`config.mk`:
```
export PLATFORM = ihp-sg13g2
export DESIGN_NAME = tod_counter
export DESIGN_NICKNAME = d
export VERILOG_FILES = /design/src/rtl/tod_pkg.sv /design/src/rtl/tod_alarm_ch.sv /design/src/rtl/tod_counter.sv
export SDC_FILE = /design/constraint.sdc
export NUM_CORES = 1
export LEC_CHECK = 0
export BUFFER_PORTS_ARGS = -buffer_cell sg13g2_buf_1
export CAP_MARGIN = 25
export CORE_UTILIZATION = 45
export DETAILED_ROUTE_END_ITERATION = 7
export HOLD_SLACK_MARGIN = 0.06
export PLACE_DENSITY = 0.71
export SLEW_MARGIN = 20
export SYNTH_ARGS = -nofsm -noshare
export SYNTH_HDL_FRONTEND = slang
export SYNTH_SLANG_ARGS = --single-unit
```
`constraint.sdc`:
```
create_clock -name clock_i -period 4.65 [get_ports clock_i]
set_clock_uncertainty 0.1 [all_clocks]
set_input_delay 0.93 -clock clock_i [delete_from_list [all_inputs] [get_ports clock_i]]
set_output_delay 0.93 -clock clock_i [all_outputs]
set_load 0.02 [all_outputs]
```
`src/rtl/tod_pkg.sv`:
```
// Time-of-day shared definitions: default day length, counter/alarm vector types, alarm FSM encoding.
// Latency: n/a (types and constants only).
// Backpressure: n/a. CLOCK_SNOOZE_EN adds the SNOOZED encoding.
package tod_pkg;

    localparam int TOD_SEC_PER_DAY = 86400;
    localparam int TOD_N_ALARMS    = 2;

    typedef logic [$clog2(TOD_SEC_PER_DAY)-1:0] COUNTER_T;
    typedef logic [TOD_N_ALARMS-1:0]            ALARM_T;

`ifdef CLOCK_SNOOZE_EN
    typedef enum logic [1:0] {
        ALM_IDLE    = 2'd0,
        ALM_ARMED   = 2'd1,
        ALM_RINGING = 2'd2,
        ALM_SNOOZED = 2'd3
    } alm_state_e;
`else
    typedef enum logic [1:0] {
        ALM_IDLE    = 2'd0,
        ALM_ARMED   = 2'd1,
        ALM_RINGING = 2'd2
    } alm_state_e;
`endif

    // Index width that never collapses to zero bits for a single entry.
    function automatic int max1_clog2(input int n);
        return (n > 1) ? $clog2(n) : 1;
    endfunction

endpackage

```
`src/rtl/tod_alarm_ch.sv`:
```
// One alarm channel: setpoint, IDLE/ARMED/RINGING (+SNOOZED with CLOCK_SNOOZE_EN) FSM, ring timer, snooze target.
// Latency: ringing_o rises/falls one cycle after the registered tick/ack/write that causes it.
// Backpressure: none; writes, acks and snoozes are taken every cycle (priority write > ack > snooze > tick).
module tod_alarm_ch
    import tod_pkg::*;
#(
    parameter int CW          = 17,
    parameter int SEC_PER_DAY = 86400,
    parameter int RING_SEC    = 60,
    parameter int SNOOZE_SEC  = 300
) (
    input  logic          clock_i,
    input  logic          reset_i,
    input  logic          tick_i,           // counter_state_i has just been advanced by a tick
    input  logic [CW-1:0] counter_state_i,
    input  logic          wr_i,
    input  logic [CW-1:0] time_i,
    input  logic          arm_i,
    input  logic          ack_i,
    input  logic          snooze_i,
    output logic          ringing_o
);

    localparam int            RW        = max1_clog2(RING_SEC);
    localparam logic [RW-1:0] RING_LAST = RW'(RING_SEC - 1);

    alm_state_e    state_q, state_d;
    logic [CW-1:0] setpoint_q, setpoint_d;
    logic [RW-1:0] ring_q, ring_d;
    logic          can_ack;

`ifdef CLOCK_SNOOZE_EN
    localparam logic [CW:0] DAY_W = (CW+1)'(SEC_PER_DAY);
    localparam logic [CW:0] SNZ_W = (CW+1)'(SNOOZE_SEC);

    logic [CW-1:0] target_q, target_d;
    logic [CW:0]   snz_sum;
    logic [CW-1:0] snz_target;

    // The extra bit keeps the sum exact before the single conditional wrap.
    assign snz_sum    = {1'b0, counter_state_i} + SNZ_W;
    assign snz_target = (snz_sum >= DAY_W) ? CW'(snz_sum - DAY_W) : snz_sum[CW-1:0];
    assign can_ack    = (state_q == ALM_RINGING) || (state_q == ALM_SNOOZED);
`else
    logic unused_snooze;
    assign unused_snooze = snooze_i ^ (SNOOZE_SEC == 0) ^ (SEC_PER_DAY == 0);
    assign can_ack       = (state_q == ALM_RINGING);
`endif

    assign ringing_o = (state_q == ALM_RINGING);

    // Channel state register; reset drops any ring immediately.
    always_ff @(posedge clock_i or posedge reset_i) begin
        if (reset_i) begin
            state_q    <= ALM_IDLE;
            setpoint_q <= '0;
            ring_q     <= '0;
`ifdef CLOCK_SNOOZE_EN
            target_q   <= '0;
`endif
        end else begin
            state_q    <= state_d;
            setpoint_q <= setpoint_d;
            ring_q     <= ring_d;
`ifdef CLOCK_SNOOZE_EN
            target_q   <= target_d;
`endif
        end
    end

    // Next-state: a write overrides everything, then ack, then snooze, then tick-driven match/timeout.
    always_comb begin
        state_d    = state_q;
        setpoint_d = setpoint_q;
        ring_d     = ring_q;
`ifdef CLOCK_SNOOZE_EN
        target_d   = target_q;
`endif
        if (wr_i) begin
            state_d    = arm_i ? ALM_ARMED : ALM_IDLE;
            setpoint_d = time_i;
            ring_d     = '0;
        end else if (ack_i && can_ack) begin
            state_d = ALM_ARMED;
            ring_d  = '0;
        end
`ifdef CLOCK_SNOOZE_EN
        else if (snooze_i && (state_q == ALM_RINGING)) begin
            state_d  = ALM_SNOOZED;
            target_d = snz_target;
        end
`endif
        else if (tick_i) begin
            case (state_q)
                ALM_ARMED: begin
                    if (counter_state_i == setpoint_q) begin
                        state_d = ALM_RINGING;
                        ring_d  = '0;
                    end
                end
                ALM_RINGING: begin
                    if (ring_q == RING_LAST) begin
                        state_d = ALM_ARMED;
                        ring_d  = '0;
                    end else begin
                        ring_d = ring_q + 1'b1;
                    end
                end
`ifdef CLOCK_SNOOZE_EN
                ALM_SNOOZED: begin
                    if (counter_state_i == target_q) begin
                        state_d = ALM_RINGING;
                        ring_d  = '0;
                    end
                end
`endif
                default: ;
            endcase
        end
    end

endmodule

```
`src/rtl/tod_counter.sv`:
```
// Time-of-day seconds counter with prescaler, set handshake and N alarm channels (snooze: CLOCK_SNOOZE_EN).
// Latency: counter/sec_pulse/day_wrap/set_err registered, 1 cycle; alarm_state 1 cycle after the tick it reacts to.
// Backpressure: set_ready is high whenever reset is low; alarm writes are always accepted.
module tod_counter
    import tod_pkg::*;
#(
    parameter  int CLK_PER_SEC = 4,
    parameter  int SEC_PER_DAY = TOD_SEC_PER_DAY,
    parameter  int N_ALARMS    = 2,
    parameter  int RING_SEC    = 60,
    parameter  int SNOOZE_SEC  = 300,
    localparam int CW          = $clog2(SEC_PER_DAY),
    localparam int AW          = max1_clog2(N_ALARMS)
) (
    input  logic                clock_i,
    input  logic                reset_i,
    input  logic                run_i,
    input  logic                set_valid_i,
    input  logic [CW-1:0]       set_value_i,
    output logic                set_ready_o,
    output logic                set_err_o,
    input  logic                alm_wr_i,
    input  logic [AW-1:0]       alm_sel_i,
    input  logic [CW-1:0]       alm_time_i,
    input  logic                alm_arm_i,
    input  logic [N_ALARMS-1:0] alm_ack_i,
    input  logic [N_ALARMS-1:0] alm_snooze_i,
    output logic [CW-1:0]       counter_state_o,
    output logic                sec_pulse_o,
    output logic                day_wrap_o,
    output logic [N_ALARMS-1:0] alarm_state_o
);

    localparam int            PW       = max1_clog2(CLK_PER_SEC);
    localparam logic [PW-1:0] PRE_LAST = PW'(CLK_PER_SEC - 1);
    localparam logic [CW-1:0] CNT_LAST = CW'(SEC_PER_DAY - 1);
    localparam logic [CW:0]   DAY_W    = (CW+1)'(SEC_PER_DAY);

    logic [PW-1:0] presc_q, presc_d;
    logic [CW-1:0] cnt_q, cnt_d;
    logic          sec_pulse_q, sec_pulse_d;
    logic          day_wrap_q, day_wrap_d;
    logic          set_err_q, set_err_d;
    logic          tick, set_acc, set_ok;

    assign set_ready_o = ~reset_i;
    assign set_acc     = set_valid_i & set_ready_o;
    assign set_ok      = set_acc && ({1'b0, set_value_i} < DAY_W);
    assign tick        = run_i && (presc_q == PRE_LAST);

    // Counter, prescaler and status pulse registers.
    always_ff @(posedge clock_i or posedge reset_i) begin
        if (reset_i) begin
            presc_q     <= '0;
            cnt_q       <= '0;
            sec_pulse_q <= 1'b0;
            day_wrap_q  <= 1'b0;
            set_err_q   <= 1'b0;
        end else begin
            presc_q     <= presc_d;
            cnt_q       <= cnt_d;
            sec_pulse_q <= sec_pulse_d;
            day_wrap_q  <= day_wrap_d;
            set_err_q   <= set_err_d;
        end
    end

    // A valid set beats a same-cycle tick and swallows its sec_pulse; a rejected set leaves the tick alone.
    always_comb begin
        presc_d     = presc_q;
        cnt_d       = cnt_q;
        sec_pulse_d = 1'b0;
        day_wrap_d  = 1'b0;
        set_err_d   = set_acc && !set_ok;
        if (set_ok) begin
            cnt_d   = set_value_i;
            presc_d = '0;
        end else if (tick) begin
            presc_d     = '0;
            sec_pulse_d = 1'b1;
            if (cnt_q == CNT_LAST) begin
                cnt_d      = '0;
                day_wrap_d = 1'b1;
            end else begin
                cnt_d = cnt_q + 1'b1;
            end
        end else if (run_i) begin
            presc_d = presc_q + 1'b1;
        end
    end

    assign counter_state_o = cnt_q;
    assign sec_pulse_o     = sec_pulse_q;
    assign day_wrap_o      = day_wrap_q;
    assign set_err_o       = set_err_q;

    // The registered sec_pulse marks the cycle counter_state first shows a ticked value.
    for (genvar g = 0; g < N_ALARMS; g++) begin : g_ch
        tod_alarm_ch #(
            .CW          (CW),
            .SEC_PER_DAY (SEC_PER_DAY),
            .RING_SEC    (RING_SEC),
            .SNOOZE_SEC  (SNOOZE_SEC)
        ) u_ch (
            .clock_i         (clock_i),
            .reset_i         (reset_i),
            .tick_i          (sec_pulse_q),
            .counter_state_i (cnt_q),
            .wr_i            (alm_wr_i && (alm_sel_i == AW'(g))),
            .time_i          (alm_time_i),
            .arm_i           (alm_arm_i),
            .ack_i           (alm_ack_i[g]),
            .snooze_i        (alm_snooze_i[g]),
            .ringing_o       (alarm_state_o[g])
        );
    end

endmodule

```
# Word-level counts from Yosys, hierarchy flattened
# Cells that the tools add are included.
dict set report totals {
  ff_bits 72
  latch_bits 0
  ramBits 0
  mem_bits_ro 0
  input_bits 45
  out_inout_bits 23
  wordCells 87
  memories 0
}
dict set report op_classes {
  n_addsub 4
  n_mul 0
  n_div 0
  n_lt_le_gt_ge 1
  eq_ne 14
  shift 0
  mux 36
  bitwise 3
  reduce_logical 18
}
# operator count
set ops {}
lappend ops {{two-way mux 6 bit} 10}
lappend ops {{two-way mux 17 bit} 3}
lappend ops {{equality test 17 bit} 2}
lappend ops {{two-way mux 2 bit} 13}
lappend ops {{one-hot mux 6 bit (2 select lines)} 2}
lappend ops {{adder 17 x 1 -> 17 bit (second input constant)} 1}
lappend ops {{equality test 17 bit (second input constant)} 1}
lappend ops {{< comparator 17 bit (second input constant)} 1}
lappend ops {{adder 6 x 1 -> 6 bit (second input constant)} 2}
lappend ops {{equality test 6 bit (second input constant)} 2}
lappend ops {{nonzero test 3 bit} 3}
lappend ops {{!= test 4 x 1 -> 1 bit (second input constant)} 2}
lappend ops {{!= test 4 x 3 -> 1 bit (second input constant)} 2}
lappend ops {{one-hot mux 2 bit (2 select lines)} 2}
lappend ops {{AND reduction 4 bit} 2}
lappend ops {{nonzero test 4 bit} 2}
lappend ops {{logical AND 1 bit} 7}
lappend ops {{equality test 2 bit (second input constant)} 3}
lappend ops {{two-way mux 1 bit} 6}
lappend ops {{AND reduction 3 bit} 2}
lappend ops {{equality test 2 x 1 -> 1 bit (second input constant)} 2}
lappend ops {{adder 2 x 1 -> 2 bit (second input constant)} 1}
lappend ops {{NOT 1 bit} 2}
lappend ops {{nonzero test 2 bit} 1}
lappend ops {{2 further kinds} 2}

# Depth between registers and ports, before layout
# Gate-level depths: netlist of the first run.
dict set report depth {
  depth_word 6
  depth_mapped 8
  depth_no_buf 6
}

# Cells and area by module
# A second synthesis of the first run with hierarchy kept.
dict set report unflattened {
  hier_cells 388
  area_unflattened_um2 7130.4
}
# module instances cells_each area_each_um2 seq_area_each_um2
set by_module_without_submodules {}
lappend by_module_without_submodules {{tod_alarm_ch (g_ch[0].u_ch)} 1 128 2454.8 1224.7}
lappend by_module_without_submodules {{tod_alarm_ch (g_ch[1].u_ch)} 1 124 2427.7 1224.7}
lappend by_module_without_submodules {tod_counter 1 136 2247.9 1077.8}

# Worst setup path after synthesis of the first run
# Ideal clock, no wire load.
dict set report synth_path {
  kind {input -> output}
  startpoint {input reset_i}
  endpoint {output set_ready_o}
  arrival_time_ns 2.009
  required_ns 3.620
  slack_ns 1.611
  cell_stages 1
  path_buffers 0
  path_cell_list {inv_1}
}
dict set report synth_between {
  elab_chain_len 1
}
# element line_no
set synth_rtl {}
lappend synth_rtl {{from (decl)} tod_counter.sv:16} ;# input logic reset_i,
lappend synth_rtl {{NOT 1 bit} tod_counter.sv:46} ;# assign set_ready_o = ~reset_i;
lappend synth_rtl {{to (decl)} tod_counter.sv:20} ;# output logic set_ready_o,
# No other way between the ends.

# Worst setup path in the final report of the first run
# Same ends and word-level chain as after synthesis.

==> run summary, run 1 <==
I/O Buffers = 65
total gr overflow = 0
top_reg_cell synth = dfrbpq_1
Hold Crit Class = reg2reg
Syn Area/Cell = 18.4 um^2
ratio of cells with drive above 1 in the final layout = 4.54%
clock buffer depth = 2
unrepaired setup endpoints after global routing = no
Slew Limit Fails = 0
cell accounting for the most synthesized area = dfrbpq_1
Crit path arrival time = 1280 ps
Mapped Area = 7150 um^2
number of DRC markers in iteration 0 = 139
worst path bufs/invs = 3
core footprint = 15200 um^2
Yosys top cell area share = 49.3%
Seq cells post-synth = 72
Netlist cell types = 31
ranking of synthesized cells by area = dfrbpq_1 49%, mux2_1 11%, xnor2_1 7.3%, o21ai_1 4.8%, nand2_1 2.7%
die extent in y = 161 um
Static Leak = 504 nW
final setup vio count = 0
Critical Path Max Stage Delay = 180 ps
sequential cell area = 3530 um^2
Initial Utilization = 47.0%
combinational share of power = 15.2%
Fin Hold WS = 192 ps
clk sink count = 72
Reg power frac = 59.8%
# Taps = 0
area post-placement = 7350 um^2
Final Hold Viols = 0
Syn-to-layout area delta = 8.93%
Residual DRC = 0
DRT Pass-1 Iters = 5
Worst path top cell family by delay = buffers and inverters
Required @ worst endpoint = 3620 ps
Clock Power Share = 25.0%
hold buffer count at cts = 0
ANT nets after route = 0
Final Core Density = 51.2%
maximum VDD drop = 3740 uV
total chip power = 1.72 mW
Switching Share = 21.9%
post-cts sizing count = 0
CP max FO = 5
post-layout minimum cycle time = 2310 ps
die area = 25900 um^2
Critical Path Most Common Cell = buf_1
slew of the pin with the lowest slew margin = 365 ps
Pwr per Cell Area = 221 nW/um^2
commonest cells after routing, fill and taps aside = 84 x buf_1, 72 x dfrbpq_1, 42 x mux2_1
multi-input logic area = 3140 um^2
Syn Nets = 434
Routed wire per std cell = 26.9 um
# nets final = 502
cell-internal power = 1.34 mW
Finished Layout Cells = 463
Seq/Total Area, Yosys = 49.3%
Worst slew margin = 85.4%
Routed WL = 12500 um
commonest non-fill, non-tap cell in the layout = buf_1
CTS tree = built
cell count after synthesis = 389
clock network latency to the later pin of the worst-skew pair = 330 ps
I/O pin count = 68
GRT Overall Usage = 6.75%
CP cell instances = buf_1 -> inv_1 -> buf_1
total of max-cap violations = 0
Final HPWL DP = 9790 um
final setup margin = 2340 ps
largest net degree at the start of global routing = 17
critical path's slowest cell = buf_1
clock buffer count from CTS = 17
first-pass GRT wire length = 19700 um
status = complete, but fails checks
CTS H-Tree Depth = 4
Post CTS Setup Buffer Count = 0
crit path kind = in2out
Max Freq = 434 MHz
switching power = 0.377 mW
dpl cells = 438
pins over their fanout limit = 1
# fillers = 861
Die W = 161 um
violated checks = fanout limit
vias post-DR = 2879
Yosys warnings = 1
vias in the first global route = 2912
dpl ws = 2120 ps
CTS Root Cell = buf_4
FP Rows = 32
gpl congestion = 0.468
part of the cycle the worst path needs = 49.6%
endpoint class of the critical path = output port
antenna violations before repair = 0
nature of the critical path startpoint = primary input
Via-to-Cell Ratio = 6.22
total negative setup slack = 0 ps
Reg clk slew, reported paths = 30 ps
design area = 7790 um^2
Ant. Diodes = 0
==> worst reg2reg max path: stages, from the launching register on <==
cell and delay [ps]:
dfrbpq_1 310, nand4_1 270, nor3_1 190, nand4_1 350, a21o_1 180, a221oi_1 150, a21oi_1 50
==> cell families (layout without fill, tap and decap cells) <==
kind of cell              after synthesis  in the layout  synth area share [%]
AOI/OAI and AO/OA                      60             60                  8.17
buffers and inverters                  48            122                  6.68
and+or+nand+nor                       119            119                  15.4
DFF                                    72             72                  49.3
muxes                                  42             42                  10.7
xor gates and xnor gates               48             48                  9.75
==> state kept, by name (all words and copies together), names as in the netlist <==
register              count
g_ch.u_ch.setpoint_q     34
counter_state_o          17
g_ch.u_ch.ring_q         12
g_ch.u_ch.state_q         4
presc_q                   2
day_wrap_o                1
sec_pulse_o               1
set_err_o                 1
==> area by class of cell <==
type                            instances  share of cell area, %
Multi-Input combinational cell        269                   40.4
Clock inverter                          8                  0.559
Inverter                               13                  0.909
Timing Repair Buffer                   84                   7.83
Clock buffer                           17                   5.03
Sequential cell                        72                   45.3
==> cell usage after synthesis, drive strengths merged (2+ instances only) <==
cell type / n
nor4: 7
xnor2: 36
nor2: 17
nor2b: 7
nor3: 7
inv: 13
a21oi: 13
nand3b: 5
and2: 8
nand2b: 5
or2: 4
mux2: 42
a221oi: 3
o21ai: 38
buf: 35
a22oi: 2
and3: 4
dfrbpq: 72
nand4: 12
xor2: 12
nand2: 27
a21o: 4
nand3: 14
==> power groups by stage <==
stage	logic [mW]	registers, mW	clock network, mW
after CTS	0.263	1.03	0.436
after global placement	0.256	1.04	0
final	0.261	1.03	0.430
after detailed placement	0.261	1.04	0
after floorplan	0.237	1.02	0
after global routing	0.288	1.04	0.464
==> routing by layer <==
metal   routed length [um]  up-vias  track usage [%]
Metal3                5210       67             9.92
Metal5                  18        -                0
Metal4                 416        6           0.0523
Metal1                   -     1529                -
Metal2                6820     1277             18.0
==> final timing paths <==
check	slack (ps)	cells past startpoint	end	start
max reg2reg	2920	6	counter_state_o[14]$_DFFE_PP0P_	counter_state_o[2]$_DFFE_PP0P_
max in group asynchronous	2490	7	g_ch[1].u_ch.setpoint_q[1]$_DFFE_PP0P_	reset_i
min	190	1	g_ch[1].u_ch.ring_q[5]$_DFFE_PP0P_	g_ch[1].u_ch.ring_q[5]$_DFFE_PP0P_
max	2340	3	set_ready_o	reset_i
min reg2reg	190	1	g_ch[1].u_ch.ring_q[5]$_DFFE_PP0P_	g_ch[1].u_ch.ring_q[5]$_DFFE_PP0P_
min in group asynchronous	800	2	presc_q[0]$_DFFE_PP0P_	reset_i
No activity file was read; power rests on OpenSTA's default activity.
==> run 2, diff against run 1 <==
- PLACE_DENSITY: 0.71 -> 0.73
- clock period: 4.65 -> 1.9 ns (I/O delays scaled with it)
==> run summary, run 2 (synthesis results as in run 1) <==
Biggest register = g_ch.u_ch.setpoint_q
# fillers = 855
max reg flops = 34
total of max-cap violations = 0
Initial Utilization = 47.0%
Required @ worst endpoint = 2010 ps
Final HPWL DP = 9950 um
routing usage on Metal4 = 0%
commonest non-fill, non-tap cell in the layout = buf_1
status = complete, but fails checks
Worst R2R Setup Slack = 290 ps
HP Start = set_value_i[1]
antenna violations before repair = 0
first-pass GRT wire length = 19500 um
unrepaired setup endpoints after global routing = no
Residual DRC = 0
largest net degree at the start of global routing = 17
Critical Path Max Stage Delay = 300 ps
die extent in y = 161 um
gr busiest metal = Metal2
Syn-to-layout area delta = 10.1%
Reg power frac = 59.6%
post-cts sizing count = 0
DRT Pass-1 Iters = 4
vias in the first global route = 2956
Critical Path Most Common Cell = o21ai_1
Final Hold Viols = 0
violated checks = fanout limit
ANT nets after route = 0
CP max FO = 8
pins over their fanout limit = 1
Slew Limit Fails = 0
Hold Crit Class = in2reg
nature of the critical path startpoint = flop
CTS H-Tree Depth = 4
Routed wire per std cell = 26.1 um
I/O Buffers = 65
GRT Overall Usage = 6.73%
core footprint = 15200 um^2
number of DRC markers in iteration 0 = 233
worst path bufs/invs = 1
endpoint class of the critical path = flop
total gr overflow = 0
vias post-DR = 2885
clock buffer count from CTS = 17
# nets final = 513
FP Rows = 32
ratio of cells with drive above 1 in the final layout = 4.85%
# Taps = 0
switching power = 0.925 mW
Routed WL = 12400 um
clk sink count = 72
routing usage on Metal2 = 18.1%
clock buffer depth = 2
commonest cells after routing, fill and taps aside = 94 x buf_1, 72 x dfrbpq_1, 42 x mux2_1
CP cell instances = xnor2_1 -> nand4_1 -> nor3_1 -> a221oi_1 -> buf_1 -> o21ai_1 -> o21ai_1
Worst path top cell family by delay = compound AO/OA/AOI/OAI gates
Final Core Density = 51.7%
worst r2r path cells = 7
Fin Hold WS = 104 ps
I/O pin count = 68
die area = 25900 um^2
Post CTS Setup Buffer Count = 0
CTS tree = built
clock network latency to the later pin of the worst-skew pair = 330 ps
grt Metal3 use = 9.77%
final setup margin = 292 ps
post-layout minimum cycle time = 1610 ps
Reg clk slew, reported paths = 30 ps
part of the cycle the worst path needs = 84.7%
hold buffer count at cts = 0
total negative setup slack = 0 ps
WL Metal3 = 5140 um
combinational share of power = 15.5%
maximum VDD drop = 9260 uV
Max Freq = 622 MHz
CTS Root Cell = buf_4
cell-internal power = 3.29 mW
hold path cells = 3
crit path kind = reg2reg
Die W = 161 um
reg2reg end = g_ch[0].u_ch.ring_q[1]$_DFFE_PP0P_
gpl congestion = 0.474
critical path's slowest cell = dfrbpq_1
Ant. Diodes = 0
Switching Share = 21.9%
final setup vio count = 0
Clock Power Share = 24.9%
Metal2 wire length = 6770 um
Via-to-Cell Ratio = 6.09
dpl ws = 217 ps
Crit path arrival time = 1720 ps
slew of the pin with the lowest slew margin = 402 ps
routed wl Metal4 = 461 um
RR Startpoint = counter_state_o[9]$_DFFE_PP0P_
Worst slew margin = 84.0%
Pwr per Cell Area = 536 nW/um^2
Static Leak = 500 nW
worst hold path endpoint = counter_state_o[1]$_DFFE_PP0P_
-- run 2: changes by cell type in the layout (fill, tap and decap cells not counted) --
cell | previous run | this run
buf_1 | 84 | 94
buf_2 | 0 | 1
inv_1 | 21 | 20
inv_2 | 0 | 1
-- run 2: final cells by class --
type | count | area (um^2) | area share, %
Inverter | 13 | 72.6 | 0.922
Multi-Input combinational cell | 269 | 3140 | 39.9
Clock inverter | 8 | 43.5 | 0.553
Timing Repair Buffer | 95 | 691 | 8.78
Sequential cell | 72 | 3530 | 44.8
Clock buffer | 17 | 392 | 4.98
-- run 2: routing by layer --
metal,vias up,part of all wire (%)
Metal4,0,3.7
Metal1,1545,-
Metal3,73,42
Metal5,-,0
Metal2,1267,55
-- run 2: metrics by stage --
step           instance area [um^2]  total power [mW]  cells
3_5_place_dp                   7440              3.19    449
3_3_place_gp                   7440              3.17    449
4_1_cts                        7870              4.25    474
2_1_floorplan                  7150              3.06    389
6_report                       7870              4.22    474
5_1_grt                        7870              4.41    474
-- run 2: worst max-delay path by stage --
stage                                         startpoint                            endpoint  slack (ps)  cells after the start
after floorplan                                alm_sel_i  g_ch[1].u_ch.ring_q[4]$_DFFE_PP0P_         380                      8
final                     counter_state_o[9]$_DFFE_PP0P_  g_ch[0].u_ch.ring_q[1]$_DFFE_PP0P_         290                      7
after global placement                   set_value_i[10]      counter_state_o[3]$_DFFE_PP0P_         230                      7
after detailed placement                 set_value_i[10]      counter_state_o[3]$_DFFE_PP0P_         220                      7
after global routing      counter_state_o[9]$_DFFE_PP0P_  g_ch[0].u_ch.ring_q[1]$_DFFE_PP0P_         130                      7
after CTS                 counter_state_o[9]$_DFFE_PP0P_  g_ch[0].u_ch.ring_q[1]$_DFFE_PP0P_         250                      7
-- run 2: worst reg2reg max path, stage delays in order (launching register included) --
cell and delay (ps):
dfrbpq_1 300, xnor2_1 140, nand4_1 180, nor3_1 170, a221oi_1 210, buf_1 180, o21ai_1 120, o21ai_1 70
-- run 2: power by group through the flow --
stage / sequential (mW) / clock (mW) / combinational [mW]
5_1_grt: 2.55 / 1.14 / 0.728
3_3_place_gp: 2.53 / 0 / 0.643
3_5_place_dp: 2.54 / 0 / 0.657
2_1_floorplan: 2.48 / 0 / 0.579
6_report: 2.51 / 1.05 / 0.654
4_1_cts: 2.52 / 1.07 / 0.664
==> run 3, diff against run 2 <==
- PLACE_DENSITY: 0.73 -> 0.71
- clock period: 1.9 -> 1.6 ns (I/O delays scaled with it)
==> run summary, run 3 (synthesis results as in run 1) <==
core footprint = 15200 um^2
die area = 25900 um^2
Required @ worst endpoint = 1710 ps
Ant. Diodes = 0
HP Start = set_value_i[5]
clk sink count = 72
Die W = 161 um
I/O Buffers = 65
violated checks = fanout limit
RR Startpoint = counter_state_o[12]$_DFFE_PP0P_
total of max-cap violations = 0
FP Rows = 32
Crit path arrival time = 1630 ps
hold path cells = 3
antenna violations before repair = 0
Hold Crit Class = in2reg
Via-to-Cell Ratio = 6.21
unrepaired setup endpoints after global routing = no
Final Hold Viols = 0
Residual DRC = 0
Worst slew margin = 89.2%
Biggest register = g_ch.u_ch.setpoint_q
nature of the critical path startpoint = primary input
clock buffer count from CTS = 17
part of the cycle the worst path needs = 95.1%
CTS Root Cell = buf_4
Static Leak = 482 nW
CP max FO = 8
Worst R2R Setup Slack = 110 ps
Pwr per Cell Area = 618 nW/um^2
Syn-to-layout area delta = 15.3%
commonest non-fill, non-tap cell in the layout = buf_1
I/O pin count = 68
Max Freq = 657 MHz
clock network latency to the later pin of the worst-skew pair = 330 ps
Routed WL = 13700 um
final setup vio count = 0
ANT nets after route = 0
vias in the first global route = 3225
# nets final = 547
clock buffer depth = 2
CTS H-Tree Depth = 4
# Taps = 0
post-layout minimum cycle time = 1520 ps
DRT Pass-1 Iters = 4
maximum VDD drop = 9720 uV
pins over their fanout limit = 1
total negative setup slack = 0 ps
worst r2r path cells = 8
gpl congestion = 0.468
gr busiest metal = Metal2
Initial Utilization = 47.0%
Slew Limit Fails = 0
worst hold path endpoint = counter_state_o[5]$_DFFE_PP0P_
number of DRC markers in iteration 0 = 177
crit path kind = in2reg
routing usage on Metal2 = 19.4%
slew of the pin with the lowest slew margin = 271 ps
routing usage on Metal4 = 0%
CTS tree = built
Critical Path Max Stage Delay = 370 ps
critical path's slowest cell = dlygate4sd3_1
dpl cells = 469
total gr overflow = 0
CP cell instances = dlygate4sd3_1 -> buf_1 -> or3_1 -> o21ai_1 -> a21oi_1 -> nor2b_2 -> buf_4 -> buf_4 -> a221oi_1 -> a21oi_1
GRT Overall Usage = 7.30%
max reg flops = 34
largest net degree at the start of global routing = 17
status = complete, but fails checks
Routed wire per std cell = 26.9 um
Reg clk slew, reported paths = 30 ps
commonest cells after routing, fill and taps aside = 113 x buf_1, 71 x dfrbpq_1, 42 x mux2_1
Final HPWL DP = 10800 um
vias post-DR = 3153
endpoint class of the critical path = flop
Finished Layout Cells = 508
grt Metal3 use = 10.8%
die extent in y = 161 um
ratio of cells with drive above 1 in the final layout = 6.50%
final setup margin = 78.9 ps
dpl ws = 18.8 ps
# fillers = 835
reg2reg end = g_ch[0].u_ch.ring_q[1]$_DFFE_PP0P_
first-pass GRT wire length = 21500 um
[run 3: report_power, final]
part | internal [mW] | switching (mW)
sequential | 2.77 | 0.198
clock | 0.767 | 0.482
combinational | 0.418 | 0.457
[run 3: what timing repair did]
item | in CTS | in global routing
gates resized for setup | 0 | 6
endpoints found under the hold margin | 8 | 0
hold buffers | 8 | 0
endpoints found under the setup margin | 0 | 17
setup buffers | 0 | 6
[run 3: metal layers]
metal	wire (um)	vias to the layer above	part of all wire (%)
Metal1	-	1623	-
Metal2	7610	1436	56
Metal3	5620	92	41
Metal4	422	2	3.1
Metal5	9	-	0.066
[run 3: worst max-delay path: cells and delay by family]
family | cells | cell delay, ps
AO/OA/AOI/OAI | 4 | 350
AND/OR/NAND/NOR | 2 | 240
buffers and inverters | 4 | 710
[run 3: cell type report]
cell class	count	area [um^2]	area share, %
clock buffer	17	392	4.76
multi-input combinational	269	3160	38.3
timing repair buffer	129	1050	12.7
sequential	72	3530	42.8
inverter	13	72.6	0.881
clock inverter	8	43.5	0.528
[run 3: worst max-delay path by stage]
stage / to / from / depth (start not counted) / slack [ps]
4_1_cts: counter_state_o[0]$_DFFE_PP0P_ / set_value_i[9] / 10 / 20
2_1_floorplan: g_ch[1].u_ch.ring_q[4]$_DFFE_PP0P_ / alm_sel_i / 8 / 140
3_5_place_dp: counter_state_o[0]$_DFFE_PP0P_ / set_value_i[10] / 9 / 20
3_3_place_gp: counter_state_o[1]$_DFFE_PP0P_ / set_value_i[10] / 9 / 60
6_report: counter_state_o[14]$_DFFE_PP0P_ / set_value_i[9] / 10 / 80
5_1_grt: counter_state_o[16]$_DFFE_PP0P_ / counter_state_o[2]$_DFFE_PP0P_ / 7 / 8
[run 3: per-stage QoR]
| stage | power (mW) | area, um^2 | hold slack, ps | util (%) |
|---|---|---|---|---|
| floorplan | 3.64 | 7150 | 169 | - |
| global placement | 3.80 | 7600 | 183 | 49.9 |
| detailed placement | 3.83 | 7600 | 196 | 49.9 |
| CTS | 5.09 | 8160 | 64.4 | 53.6 |
| global route | 5.31 | 8240 | 67.9 | 54.2 |
| finish | 5.10 | 8240 | 72.2 | 54.2 |
